## src/rtl/seg_scan_reader.sv

```systemverilog
// seg_scan_reader: recovers a 4-digit value by watching a multiplexed,
// active-low 7-segment display bus. Each digit must be observed stable for
// STABLE_CNT cycles before it is captured; once all four slots are captured
// the frame is published with a one-cycle valid pulse. A partial frame that
// stalls for TIMEOUT cycles is dropped with a one-cycle timeout pulse.
module seg_scan_reader #(
  parameter int unsigned STABLE_CNT = 4,
  parameter int unsigned TIMEOUT    = 1024
) (
  input  logic        clk,
  input  logic        rst,
  input  logic [3:0]  an,
  input  logic [6:0]  bcn,
  output logic [15:0] digits,
  output logic [3:0]  blank,
  output logic [3:0]  err,
  output logic        valid,
  output logic        timeout
);

  localparam logic [7:0]  LP_STAB      = 8'(STABLE_CNT);
  localparam logic [7:0]  LP_STAB_LAST = 8'(STABLE_CNT - 1);
  localparam logic [15:0] LP_IDLE_LAST = 16'(TIMEOUT - 1);

  typedef enum logic [0:0] {
    S_IDLE    = 1'b0,
    S_COLLECT = 1'b1
  } state_t;

  state_t r_state;
  state_t w_state_nxt;

  logic [10:0] r_prev;
  logic [7:0]  r_stab;
  logic [15:0] r_idle;
  logic [3:0]  r_seen;

  logic [3:0][3:0] r_sh_val;
  logic [3:0]      r_sh_blank;
  logic [3:0]      r_sh_err;

  logic [15:0] r_digits;
  logic [3:0]  r_blank;
  logic [3:0]  r_err;
  logic        r_valid;
  logic        r_timeout;

  logic [10:0] w_sample;
  logic        w_onehot;
  logic [1:0]  w_idx;
  logic [7:0]  w_stab_nxt;
  logic        w_capture;
  logic [3:0]  w_dec_val;
  logic        w_dec_blank;
  logic        w_dec_err;
  logic [3:0]  w_seen_upd;
  logic        w_complete;
  logic        w_to_hit;
  logic [3:0]  w_seen_nxt;
  logic [15:0] w_idle_nxt;

  logic [3:0][3:0] w_sh_val_nxt;
  logic [3:0]      w_sh_blank_nxt;
  logic [3:0]      w_sh_err_nxt;

  assign w_sample = {an, bcn};

  // Classify the digit select: exactly one low bit selects a slot.
  always_comb begin
    w_onehot = 1'b1;
    w_idx    = 2'd0;
    case (an)
      4'b1110: w_idx = 2'd0;
      4'b1101: w_idx = 2'd1;
      4'b1011: w_idx = 2'd2;
      4'b0111: w_idx = 2'd3;
      default: w_onehot = 1'b0;
    endcase
  end

  // Stability counter next value and the single-shot capture strobe.
  always_comb begin
    w_stab_nxt = r_stab;
    if (!w_onehot) begin
      w_stab_nxt = '0;
    end else if (w_sample != r_prev) begin
      w_stab_nxt = 8'd1;
    end else if (r_stab != LP_STAB) begin
      w_stab_nxt = r_stab + 8'd1;
    end
  end

  // Capture fires only on the STABLE_CNT-1 -> STABLE_CNT step, never while saturated.
  assign w_capture = w_onehot && (w_sample == r_prev) && (r_stab == LP_STAB_LAST);

  // Segment pattern decoder (active-low, bit6=a .. bit0=g).
  always_comb begin
    w_dec_val   = 4'hE;
    w_dec_blank = 1'b0;
    w_dec_err   = 1'b0;
    case (bcn)
      7'b0000001: w_dec_val = 4'd0;
      7'b1001111: w_dec_val = 4'd1;
      7'b0010010: w_dec_val = 4'd2;
      7'b0000110: w_dec_val = 4'd3;
      7'b1001100: w_dec_val = 4'd4;
      7'b0100100: w_dec_val = 4'd5;
      7'b0100000: w_dec_val = 4'd6;
      7'b0001111: w_dec_val = 4'd7;
      7'b0000000: w_dec_val = 4'd8;
      7'b0000100: w_dec_val = 4'd9;
      7'b1111111: begin
        w_dec_val   = 4'hF;
        w_dec_blank = 1'b1;
      end
      default: begin
        w_dec_val = 4'hE;
        w_dec_err = 1'b1;
      end
    endcase
  end

  // Shadow slot update; the completed frame includes the capture of this cycle.
  always_comb begin
    w_sh_val_nxt   = r_sh_val;
    w_sh_blank_nxt = r_sh_blank;
    w_sh_err_nxt   = r_sh_err;
    w_seen_upd     = r_seen;
    if (w_capture) begin
      w_sh_val_nxt[w_idx]   = w_dec_val;
      w_sh_blank_nxt[w_idx] = w_dec_blank;
      w_sh_err_nxt[w_idx]   = w_dec_err;
      w_seen_upd            = r_seen | (4'b0001 << w_idx);
    end
  end

  assign w_complete = w_capture && (w_seen_upd == 4'hF);

  // A capture in the limit cycle takes priority over the timeout.
  assign w_to_hit = (r_state == S_COLLECT) && !w_capture && (r_idle == LP_IDLE_LAST);

  // Next-state logic plus seen mask and idle counter.
  always_comb begin
    w_state_nxt = r_state;
    w_seen_nxt  = r_seen;
    w_idle_nxt  = '0;
    case (r_state)
      S_IDLE: begin
        if (w_capture) begin
          w_state_nxt = S_COLLECT;
          w_seen_nxt  = w_seen_upd;
        end
      end
      S_COLLECT: begin
        if (w_complete) begin
          w_state_nxt = S_IDLE;
          w_seen_nxt  = '0;
        end else if (w_capture) begin
          w_seen_nxt  = w_seen_upd;
        end else if (w_to_hit) begin
          w_state_nxt = S_IDLE;
          w_seen_nxt  = '0;
        end else begin
          w_idle_nxt  = r_idle + 16'd1;
        end
      end
      default: begin
        w_state_nxt = S_IDLE;
        w_seen_nxt  = '0;
      end
    endcase
  end

  // Previous-sample register and stability counter.
  always_ff @(posedge clk) begin
    if (rst) begin
      r_prev <= {4'hF, 7'h7F};
      r_stab <= '0;
    end else begin
      r_prev <= w_sample;
      r_stab <= w_stab_nxt;
    end
  end

  // FSM state, seen mask, idle counter and shadow slots.
  always_ff @(posedge clk) begin
    if (rst) begin
      r_state    <= S_IDLE;
      r_seen     <= '0;
      r_idle     <= '0;
      r_sh_val   <= '0;
      r_sh_blank <= '0;
      r_sh_err   <= '0;
    end else begin
      r_state    <= w_state_nxt;
      r_seen     <= w_seen_nxt;
      r_idle     <= w_idle_nxt;
      r_sh_val   <= w_sh_val_nxt;
      r_sh_blank <= w_sh_blank_nxt;
      r_sh_err   <= w_sh_err_nxt;
    end
  end

  // Published frame and one-cycle status pulses.
  always_ff @(posedge clk) begin
    if (rst) begin
      r_digits  <= '0;
      r_blank   <= '0;
      r_err     <= '0;
      r_valid   <= 1'b0;
      r_timeout <= 1'b0;
    end else begin
      r_valid   <= w_complete;
      r_timeout <= w_to_hit;
      if (w_complete) begin
        r_digits <= w_sh_val_nxt;
        r_blank  <= w_sh_blank_nxt;
        r_err    <= w_sh_err_nxt;
      end
    end
  end

  assign digits  = r_digits;
  assign blank   = r_blank;
  assign err     = r_err;
  assign valid   = r_valid;
  assign timeout = r_timeout;

endmodule

```

## config.mk

```make
export PLATFORM = ihp-sg13g2
export DESIGN_NAME = seg_scan_reader
export DESIGN_NICKNAME = d
export VERILOG_FILES = /design/src/rtl/seg_scan_reader.sv
export SDC_FILE = /design/constraint.sdc
export NUM_CORES = 1
export LEC_CHECK = 0
export BUFFER_PORTS_ARGS = -buffer_cell sg13g2_buf_2
export CORE_MARGIN = 17
export CORE_UTILIZATION = 40
export CTS_CLUSTER_DIAMETER = 30
export DETAILED_ROUTE_END_ITERATION = 16
export PLACE_DENSITY_LB_ADDON = 0.1
export SLEW_MARGIN = 30
export SYNTH_ARGS = -nofsm -noshare
export SYNTH_HDL_FRONTEND = slang
export SYNTH_SLANG_ARGS = --single-unit
```

## constraint.sdc

```tcl
create_clock -name clk -period 2.3 [get_ports clk]
set_clock_uncertainty 0.2 [all_clocks]
set_input_delay 0.115 -clock clk [delete_from_list [all_inputs] [get_ports clk]]
set_output_delay 0.115 -clock clk [all_outputs]
set_load 0.03 [all_outputs]
```

==> metrics.log, run 1 <==
[metrics] DR pass1 iterations: 4
[metrics] Max Fclk: just under 500 MHz
[metrics] area of the core: 20,000 sq um
[metrics] outcome: finished with violations
[metrics] Clk Latency, worst-skew pair: around 0.30 ns
[metrics] Largest delay share family, worst path: simple AND/OR/NAND/NOR gates
[metrics] number of antenna-violating nets in the routed design: 0
[metrics] DIE WIDTH: around 180 um
[metrics] half-perimeter wire length after detailed placement: 9670 um
[metrics] cell area after synthesis: 8250 sq um
[metrics] count of distinct cell types in the synthesized netlist: 37
[metrics] Diodes inserted: 0
[metrics] Root Driver: sg13g2_buf_8
[metrics] end of the worst register-to-register path: digits[0]
[metrics] overall routing resource usage: 0.0580
[metrics] violations in the final reports: fanout limit
[metrics] leading cell types by count after synthesis: sg13g2_dfrbpq_1 (90), sg13g2_nor2_1 (53), sg13g2_o21ai_1 (30), sg13g2_nand2_1 (28), sg13g2_xnor2_1 (23)
[metrics] total setup violations reported at the end of the flow: 0
[metrics] routed vias: ~3,200
[metrics] wire per inst: about 21 um
[metrics] Seq/Total Area, Yosys: 0.535
[metrics] Critical Path AT: around 2.0 ns
[metrics] final period utilization: 0.888
[metrics] total clock sinks: 90
[metrics] cell-by-cell listing of the critical path: dlygate4sd3_1, buf_2, xnor2_1, nand4_1, nor4_2, nor2b_2, and2_1, buf_1, nand2_2, a21oi_2
[metrics] class of the most critical setup path: primary input to flip-flop
[metrics] warning count from the yosys run: 1
[metrics] max incr delay on CP: ~0.35 ns
[metrics] type of element capturing the critical path: flip-flop
[metrics] fraction of synthesized cell area taken by the top area cell type: 0.535
[metrics] reg-to-reg setup timing slack: approximately 0.31 ns
[metrics] R2R cell count: 8
[metrics] logic depth of the worst setup path including buffers: 10
[metrics] fill cell total of the finished layout: around 1,200
[metrics] drt initial violations: 175
[metrics] worst rel slew slack: 0.852
[metrics] total power density per cell area: approximately 380 nW/um^2
[metrics] H-tree levels: 4
[metrics] area enclosed by the die boundary: about 32,000 sq um
[metrics] start point of the critical path: an[2]
[metrics] CP Data Required Time: ~2.3 ns
[metrics] combined flip-flop and latch cell area: approximately 4400 sq um
[metrics] final weighted congestion of routability-driven global placement: ~0.46
[metrics] Hold Violations, Final: 0
[metrics] number of buffers created by CTS: 17
[metrics] Avg Vias per Cell: 5.23
[metrics] total detailed-routing wirelength: around 13,000 um
[metrics] startpoint type of the worst setup path: primary input
[metrics] standby leakage power: ~700 nW
[metrics] die extent in y: ~180 um
[metrics] overflow left after global routing: 0
[metrics] Syn Inst Count: 448
[metrics] endpoint of the worst setup timing path: digits[0]
[metrics] setup TNS: 0 ns
[metrics] most used standard cell by instance count after synthesis: sg13g2_dfrbpq_1
[metrics] Initial Util: 0.412
[metrics] Fin Hold WS: between 0.09 and 0.1 ns
[metrics] first-pass GRT wire length: slightly above 20,000 um
[metrics] n_taps: 0
[metrics] slowest CP cell: sg13g2_dlygate4sd3_1
[metrics] RSZ-0062 raised after global routing: false
[metrics] final critical delay including setup and external delays: between 2 and 2.5 ns
[metrics] dominant synthesized flop cell: sg13g2_dfrbpq_1
[metrics] Final Net Count: just over 600
[metrics] FF-to-FF Start: r_stab[4]
[metrics] maximum number of pins on one net before global-route repair: 17
[metrics] area occupied by multi-input gates: approximately 3200 sq um
[metrics] number of pins with negative max-slew slack in the final report: 0
[metrics] FP Rows: 37
[metrics] critical-path maximum fanout: 8
[metrics] vias in the first global route: ~3,400
[metrics] peak supply drop: ~0.0059 V
[metrics] area growth from synthesis to final layout: 20.1%
[metrics] number of I/O pins: 39
[metrics] clock tree from TritonCTS: done
[metrics] DRC Markers: 0
[metrics] Post-CTS Repair Setup Buffers: 0
[metrics] register bit count reported by yosys: 90
[metrics] CTS clock-pin slew for the worst setup and hold paths: about 0.030 ns
[metrics] classification of the worst-slack hold path: flip-flop to flip-flop
[metrics] MaxCap Viol Count: 0
[metrics] post-synthesis area per instance: approximately 18 sq um
[metrics] top post-synthesis cells by area: sg13g2_dfrbpq_1 (53%), sg13g2_nor2_1 (4.7%), sg13g2_xnor2_1 (4.0%)
[metrics] number of antenna violations at the first check in global routing: 0
[metrics] buffer levels on the longest clock path: 2
[metrics] share of layout cells above drive strength 1: 0.131
[metrics] actual transition at the worst max-transition pin: approximately 0.37 ns
[metrics] buffering stage count on the worst path with inverters included: 3
[metrics] area leader, netlist: sg13g2_dfrbpq_1
[metrics] Port-buffer cells: 38
[metrics] number of max-fanout violations in the final report: 1
-- state kept, by name, indices dropped and copies added (netlist names) --
| name | cells |
|---|---|
| err | 4 |
| r_prev | 11 |
| r_seen | 4 |
| digits | 16 |
| r_sh_val | 16 |
| valid | 1 |
| r_sh_blank | 4 |
| timeout | 1 |
| blank | 4 |
| r_idle | 16 |
| r_stab | 8 |
| r_state | 1 |
| r_sh_err | 4 |
-- per-layer routing --
layer	vias to the layer above	part of all wire	GRT usage	routed length [um]
Metal5	-	0	0	0
Metal4	0	0.0057	0	72
Metal3	17	0.45	0.0952	5630
Metal2	1356	0.55	0.142	6910
Metal1	1786	-	-	-
-- worst min path at each step --
stage	from	endpoint	slack [ns]	cells past startpoint
detailed placement	r_seen[3]	r_seen[3]	0.09	2
floorplan	r_seen[3]	r_seen[3]	0.07	2
global placement	r_seen[3]	r_seen[3]	0.09	2
CTS	r_seen[3]	r_seen[3]	0.1	2
global route	r_seen[3]	r_seen[3]	0.12	2
finish	digits[14]	digits[14]	0.1	2
-- placed cells by master, fill, tap and decap left out, drive strengths merged, types with 5 or more instances in the layout --
master,n
nor3,18
dlygate4sd3,12
mux2,14
xnor2,23
nand3,11
nor2,56
and2,7
inv,22
or2,14
o21ai,30
tiehi,90
buf,83
and3,5
dfrbpq,90
nand2,36
nor2b,17
a21oi,17
nand3b,17
nor4,5
nand4,5
xor2,12
-- layout make-up --
| cell class | instances | share of cell area |
|---|---|---|
| Clock buffer | 17 | 0.0757 |
| Sequential cell | 90 | 0.445 |
| Multi-Input combinational cell | 307 | 0.326 |
| Timing Repair Buffer | 78 | 0.0751 |
| Tie cell | 90 | 0.0660 |
| Clock inverter | 6 | 0.00330 |
| Inverter | 16 | 0.00880 |
-- per-stage QoR --
step                      cells  total power, mW  utilization  instance area [sq um]  setup slack [ns]
after floorplan             537             2.23            -                   8890             0.715
after global placement      569             2.23        0.446                   8920             0.321
after detailed placement    569             2.24        0.446                   8920             0.296
after CTS                   604             3.79        0.495                   9900             0.232
after global routing        604             3.87        0.495                   9900            0.0567
final                       604             3.76        0.495                   9900             0.257
-- cell families (layout without fill, tap and decap cells) --
family          count (synthesis)  after routing  share of synthesized area
other cells                     1             90                   0.000880
compound gates                 58             58                     0.0730
flops                          90             90                      0.535
buf+inv                        50            117                     0.0733
simple gates                  200            200                      0.226
xor+xnor                       35             35                     0.0616
mux                            14             14                     0.0308
-- report_power, final --
group | switching [mW] | internal, mW
logic | 0.0661 | 0.0464
registers | 0.00301 | 2.11
clock network | 0.482 | 1.05
total | 0.551 | 3.21
-- worst min-delay path: cells and delay by family (launching register included) --
kind | cells | cell delay (ns)
AOI/OAI and AO/OA | 1 | 0.04
DFF | 1 | 0.18
and+or+nand+nor | 1 | 0.05
-- what timing repair did --
item	in CTS	in global routing
endpoints found under the setup margin	0	0
hold buffers	12	0
gates resized for setup	0	0
hold endpoints to repair	16	0
No activity file was read; power rests on OpenSTA's default activity.
==> inputs of run 2 (changes only) <==
--- a/config.mk
+++ b/config.mk
@@ -6,9 +6,11 @@
 export NUM_CORES = 1
 export LEC_CHECK = 0
 export BUFFER_PORTS_ARGS = -buffer_cell sg13g2_buf_2
+export CORE_ASPECT_RATIO = 0.75
 export CORE_MARGIN = 17
-export CORE_UTILIZATION = 40
+export CORE_UTILIZATION = 59
 export CTS_CLUSTER_DIAMETER = 30
+export CTS_CLUSTER_SIZE = 4
 export DETAILED_ROUTE_END_ITERATION = 16
 export PLACE_DENSITY_LB_ADDON = 0.1
 export SLEW_MARGIN = 30
==> run 2 against run 1 <==
  * The run still ends with fanout limit unresolved
  * Final cell count is 0.17% lower
  * Setup slack worse by 0.021 ns
  * Sequential share of layout area is 1.7 points higher
  * Non-clock buffer count is 1 lower
  * Critical path depth stayed put
  * Clock-buffer cell count stayed put
  * Combinational power hardly changed
  * Largest power group unchanged
==> metrics.log, run 2 (same netlist as run 1, synthesis figures left out) <==
[metrics] Avg Vias per Cell: around 5.4
[metrics] cell internal pwr: 2.69 mW
[metrics] FF-to-FF Start: r_stab[4]
[metrics] instance area at placement: 8920 sq um
[metrics] number of antenna-violating nets in the routed design: 0
[metrics] violations in the final reports: fanout limit
[metrics] reg-to-reg setup timing slack: ~0.28 ns
[metrics] endpoint of the worst setup timing path: err[1]
[metrics] MaxCap Viol Count: 0
[metrics] number of pins with negative max-slew slack in the final report: 0
[metrics] share of layout cells above drive strength 1: 0.131
[metrics] routed length on Metal3: ~5500 um
[metrics] Largest delay share family, worst path: simple AND/OR/NAND/NOR gates
[metrics] count of placed standard cells including taps: 568
[metrics] standby leakage power: around 290 nW
[metrics] Metal4 WL: about 150 um
[metrics] number of max-fanout violations in the final report: 1
[metrics] die extent in y: approximately 140 um
[metrics] cell depth of the worst min-delay path: 6
[metrics] total routed wire length on the Metal2 layer: approximately 6800 um
[metrics] area growth from synthesis to final layout: 15.6%
[metrics] total setup violations reported at the end of the flow: 0
[metrics] final std cell area, no fill: 9540 sq um
[metrics] Final Net Count: 612
[metrics] setup TNS: 0 ns
[metrics] DRC Markers: 0
[metrics] worst rel slew slack: 0.861
[metrics] half-perimeter wire length after detailed placement: approximately 9500 um
[metrics] number of buffers created by CTS: 17
[metrics] Post-CTS Repair Setup Buffers: 0
[metrics] area enclosed by the die boundary: between 20,000 and 25,000 sq um
[metrics] Diodes inserted: 0
[metrics] share of power burned in registers: 0.671
[metrics] drt initial violations: 147
[metrics] overall routing resource usage: 0.0791
[metrics] Hold Violations, Final: 0
[metrics] routed vias: 3,280
[metrics] count of non-filler cells in the finished layout: ~600
[metrics] buffer levels on the longest clock path: 2
[metrics] final critical delay including setup and external delays: 2.06 ns
[metrics] vias in the first global route: between 3,000 and 4,000
[metrics] slowest CP cell: sg13g2_dlygate4sd3_1
[metrics] logic depth of the worst setup path including buffers: 10
[metrics] end of the worst register-to-register path: err[1]
[metrics] startpoint type of the worst setup path: primary input
[metrics] Max Fclk: 484 MHz
[metrics] type of element capturing the critical path: flip-flop
[metrics] first-pass GRT wire length: approximately 21,000 um
[metrics] Root Driver: sg13g2_buf_4
[metrics] net switching component of the power: around 460 uW
[metrics] part of the total power dissipated in the clock network: 0.292
[metrics] DR pass1 iterations: 4
[metrics] actual transition at the worst max-transition pin: around 0.35 ns
[metrics] wire per inst: around 21 um
[metrics] start point of the critical path: bcn[0]
[metrics] final weighted congestion of routability-driven global placement: between 0.4 and 0.5
[metrics] total detailed-routing wirelength: 12,600 um
[metrics] Initial Util: 0.618
[metrics] outcome: finished with violations
[metrics] FP Rows: 26
[metrics] total clock sinks: 90
[metrics] peak supply drop: slightly above 0.008 V
[metrics] fill cell total of the finished layout: 624
[metrics] number of I/O pins: 39
[metrics] area of the core: approximately 13,000 sq um
[metrics] Resize count post-CTS: 0
[metrics] classification of the worst-slack hold path: primary input to flip-flop
[metrics] cell-by-cell listing of the critical path: dlygate4sd3_1, buf_2, xnor2_1, nand4_1, nor4_2, nor2b_2, and2_1, buf_1, nor2_1, nor3_1
[metrics] clock tree from TritonCTS: done
[metrics] R2R cell count: 8
[metrics] critical-path maximum fanout: 8
[metrics] RSZ-0062 raised after global routing: false
[metrics] final period utilization: 0.898
[metrics] fraction of power spent switching nets: 0.147
[metrics] buffering stage count on the worst path with inverters included: 3
[metrics] number of antenna violations at the first check in global routing: 0
[metrics] total power density per cell area: roughly 330 nW/um^2
[metrics] Port-buffer cells: 38
[metrics] combinational fraction of design power: 0.037
[metrics] CP Data Required Time: about 2.3 ns
[metrics] most used cells in the layout excluding fill and tap cells: sg13g2_dfrbpq_1 (90), sg13g2_tiehi (90), sg13g2_nor2_1 (53), sg13g2_buf_2 (38), sg13g2_o21ai_1 (30)
[metrics] CTS clock-pin slew for the worst setup and hold paths: 0.04 ns
[metrics] max incr delay on CP: ~0.36 ns
[metrics] overflow left after global routing: 0
[metrics] Critical Path AT: between 2 and 2.5 ns
[metrics] n_taps: 0
[metrics] Fin Hold WS: approximately 0.036 ns
[metrics] class of the most critical setup path: primary input to flip-flop
[metrics] Clk Latency, worst-skew pair: 0.33 ns
[metrics] H-tree levels: 4
[metrics] DIE WIDTH: 171 um
[metrics] maximum number of pins on one net before global-route repair: 17
run 2: cell types whose count changed in the layout (fill, tap and decap cells not counted), sizes merged:
cell	previous run	this run
buf	83	82
run 2: what timing repair did:
| action | CTS | global route |
|---|---|---|
| hold buffers | 12 | 0 |
| endpoints found under the hold margin | 26 | 0 |
| setup endpoints to repair | 0 | 0 |
run 2: area by class of cell:
type / instances / area, sq um / share of cell area
clock buffer: 17 / 392 / 0.0411
clock inverter: 6 / 32.7 / 0.00342
inverter: 16 / 87.1 / 0.00913
multi-input combinational: 307 / 3230 / 0.338
sequential: 90 / 4410 / 0.462
tie: 90 / 653 / 0.0685
timing repair buffer: 77 / 737 / 0.0772
run 2: through the flow:
stage | setup slack, ns | power, mW | util
after global placement | 0.356 | 2.23 | 0.668
after CTS | 0.253 | 3.17 | 0.714
after detailed placement | 0.283 | 2.24 | 0.668
after global routing | 0.0284 | 3.25 | 0.714
final | 0.235 | 3.15 | 0.714
after floorplan | 0.715 | 2.23 | -
run 2: tightest hold or removal path, stage by stage:
cell and delay (ns):
sg13g2_buf_2 0.06, sg13g2_xnor2_1 0.08, sg13g2_nand4_1 0.08, sg13g2_nor4_2 0.08, sg13g2_a21oi_1 0.08, sg13g2_nor2_1 0.04
run 2: how the worst min path moves through the flow:
stage | startpoint | slack (ns) | end
final | an[3] | 0.04 | r_seen[1]
after CTS | an[3] | 0.03 | r_seen[1]
after floorplan | r_seen[3] | 0.07 | r_seen[3]
after global routing | an[3] | 0.06 | r_seen[1]
after detailed placement | r_seen[3] | 0.09 | r_seen[3]
after global placement | digits[13] | 0.08 | digits[13]
run 2: power by group through the flow:
stage | Combinational, mW | Clock, mW | Sequential (mW)
3_3_place_gp | 0.0965 | 0 | 2.14
6_report | 0.116 | 0.922 | 2.11
4_1_cts | 0.112 | 0.939 | 2.11
2_1_floorplan | 0.0910 | 0 | 2.14
3_5_place_dp | 0.0993 | 0 | 2.14
5_1_grt | 0.130 | 1.00 | 2.11
run 2: per-layer routing:
layer   track usage  up-vias  share of wire
Metal1            -     1779              -
Metal2        0.201     1459           0.54
Metal3        0.124       40           0.44
Metal4     0.000806        2          0.012
Metal5            0        -         0.0019
==> inputs of run 3 (changes only) <==
--- a/config.mk
+++ b/config.mk
@@ -12,6 +12,7 @@
 export CTS_CLUSTER_DIAMETER = 30
 export CTS_CLUSTER_SIZE = 4
 export DETAILED_ROUTE_END_ITERATION = 16
+export MAX_ROUTING_LAYER = Metal4
 export PLACE_DENSITY_LB_ADDON = 0.1
 export SLEW_MARGIN = 30
 export SYNTH_ARGS = -nofsm -noshare
==> run 3 against run 2 <==
  * The run still ends with fanout limit unresolved
  * Sequential power hardly changed
  * Global-route usage is 3.1 points higher
  * Clock-buffer cell count stayed put
  * Largest cell class unchanged
  * Final cell count stayed put
  * Hold slack worse by 0.00077 ns
  * Wire length is 0.10% higher
  * Via count is 0.12% lower
  * Critical path type unchanged
  * Clock power hardly changed
==> metrics.log, run 3 (same netlist as run 1, synthesis figures left out) <==
[metrics] outcome: finished with violations
[metrics] violations in the final reports: fanout limit
[metrics] total clock sinks: 90
[metrics] number of antenna-violating nets in the routed design: 0
[metrics] DRC Markers: 0
[metrics] routed vias: 3,276
[metrics] end of the worst register-to-register path: err[1]
[metrics] standby leakage power: between 200 and 300 nW
[metrics] fill cell total of the finished layout: 624
[metrics] Port-buffer cells: 38
[metrics] Avg Vias per Cell: about 5.4
[metrics] R2R cell count: 8
[metrics] final weighted congestion of routability-driven global placement: approximately 0.57
[metrics] clock tree from TritonCTS: done
[metrics] DR pass1 iterations: 4
[metrics] Max Fclk: between 400 and 500 MHz
[metrics] total setup violations reported at the end of the flow: 0
[metrics] class of the most critical setup path: primary input to flip-flop
[metrics] most used cells in the layout excluding fill and tap cells: sg13g2_dfrbpq_1 (90), sg13g2_tiehi (90), sg13g2_nor2_1 (53), sg13g2_buf_2 (38), sg13g2_o21ai_1 (30)
[metrics] number of buffers created by CTS: 17
[metrics] type of element capturing the critical path: flip-flop
[metrics] endpoint of the worst setup timing path: err[1]
[metrics] Total Power: roughly 3.1 mW
[metrics] Root Driver: sg13g2_buf_4
[metrics] number of pins with negative max-slew slack in the final report: 0
[metrics] wire per inst: between 20 and 25 um
[metrics] share of layout cells above drive strength 1: 0.131
[metrics] total power density per cell area: around 330 nW/um^2
[metrics] H-tree levels: 4
[metrics] final critical delay including setup and external delays: about 2.1 ns
[metrics] actual transition at the worst max-transition pin: about 0.35 ns
[metrics] Final Net Count: 612
[metrics] half-perimeter wire length after detailed placement: between 9000 and 10,000 um
[metrics] FF-to-FF Start: r_stab[4]
[metrics] Diodes inserted: 0
[metrics] final period utilization: 0.895
[metrics] buffer levels on the longest clock path: 2
[metrics] start point of the critical path: bcn[0]
[metrics] worst rel slew slack: 0.861
[metrics] CP Data Required Time: 2.30 ns
[metrics] total detailed-routing wirelength: about 13,000 um
[metrics] number of antenna violations at the first check in global routing: 0
[metrics] setup TNS: 0 ns
[metrics] area occupied by multi-input gates: between 3000 and 4000 sq um
[metrics] Critical Path AT: just over 2 ns
[metrics] n_taps: 0
[metrics] drt initial violations: about 160
[metrics] die extent in y: approximately 140 um
[metrics] number of max-fanout violations in the final report: 1
[metrics] number of I/O pins: 39
[metrics] classification of the worst-slack hold path: primary input to flip-flop
[metrics] RSZ-0062 raised after global routing: false
[metrics] area enclosed by the die boundary: 23,300 sq um
[metrics] quantity of hold-fixing buffers added after cts: 12
[metrics] critical-path maximum fanout: 8
[metrics] reg-to-reg setup timing slack: slightly below 0.3 ns
[metrics] startpoint type of the worst setup path: primary input
[metrics] start point of the worst hold path: an[3]
[metrics] combined flip-flop and latch cell area: between 4000 and 5000 sq um
[metrics] overflow left after global routing: 0
[metrics] FP Rows: 26
[metrics] Resize count post-CTS: 0
[metrics] CTS clock-pin slew for the worst setup and hold paths: 0.04 ns
[metrics] area growth from synthesis to final layout: 15.6%
[metrics] MaxCap Viol Count: 0
[metrics] DIE WIDTH: 171 um
[metrics] Clk Latency, worst-skew pair: roughly 0.33 ns
[metrics] overall routing resource usage: 0.110
[metrics] area of the core: ~13,000 sq um
[metrics] Hold Violations, Final: 0
[metrics] Initial Util: 0.618
[metrics] Post-CTS Repair Setup Buffers: 0
[metrics] vias in the first global route: about 3,600
[metrics] first-pass GRT wire length: approximately 21,000 um
[metrics] maximum number of pins on one net before global-route repair: 17
[metrics] peak supply drop: approximately 0.0083 V
## run 3: routing by layer
layer | vias to the layer above | part of all wire | global-route usage | routed length [um]
Metal1 | 1782 | - | - | -
Metal2 | 1465 | 0.55 | 0.200 | 6860
Metal5 | - | 0 | - | 0
Metal3 | 29 | 0.45 | 0.124 | 5600
Metal4 | 0 | 0.0091 | 0.000806 | 114
## run 3: where the power goes
group / internal, mW / total, mW / switching [mW]
sequential: 2.11 / 2.11 / 0.00331
clock: 0.532 / 0.919 / 0.387
combinational: 0.0462 / 0.116 / 0.0694
## run 3: worst min-delay path by stage
stage                             to  slack (ns)  depth (start not counted)
after floorplan            r_seen[3]        0.07                          2
after global placement    digits[13]        0.08                          2
after detailed placement   r_seen[3]        0.09                          2
after CTS                  r_seen[1]        0.03                          6
after global routing       r_seen[1]        0.06                          6
final                      r_seen[1]        0.04                          6
## run 3: cell type report
| cell class | count | share of cell area |
|---|---|---|
| inverter | 16 | 0.00913 |
| clock inverter | 6 | 0.00342 |
| timing repair buffer | 77 | 0.0772 |
| multi-input combinational | 307 | 0.338 |
| clock buffer | 17 | 0.0411 |
| sequential | 90 | 0.462 |
| tie | 90 | 0.0685 |
## run 3: critical path: stages
cell	delay, ns
sg13g2_dlygate4sd3_1	0.37
sg13g2_buf_2	0.09
sg13g2_xnor2_1	0.12
sg13g2_nand4_1	0.19
sg13g2_nor4_2	0.28
sg13g2_nor2b_2	0.25
sg13g2_and2_1	0.21
sg13g2_buf_1	0.25
sg13g2_nor2_1	0.08
sg13g2_nor3_1	0.10
## run 3: stage by stage
step | instances | hold WS (ns) | util | instance area (sq um) | worst slack [ns]
6_report | 603 | 0.0351 | 0.714 | 9540 | 0.243
5_1_grt | 603 | 0.0644 | 0.714 | 9540 | 0.0396
4_1_cts | 603 | 0.0322 | 0.714 | 9540 | 0.253
3_5_place_dp | 568 | 0.0853 | 0.668 | 8920 | 0.283
3_3_place_gp | 568 | 0.0846 | 0.668 | 8920 | 0.356
2_1_floorplan | 537 | 0.0673 | - | 8890 | 0.715
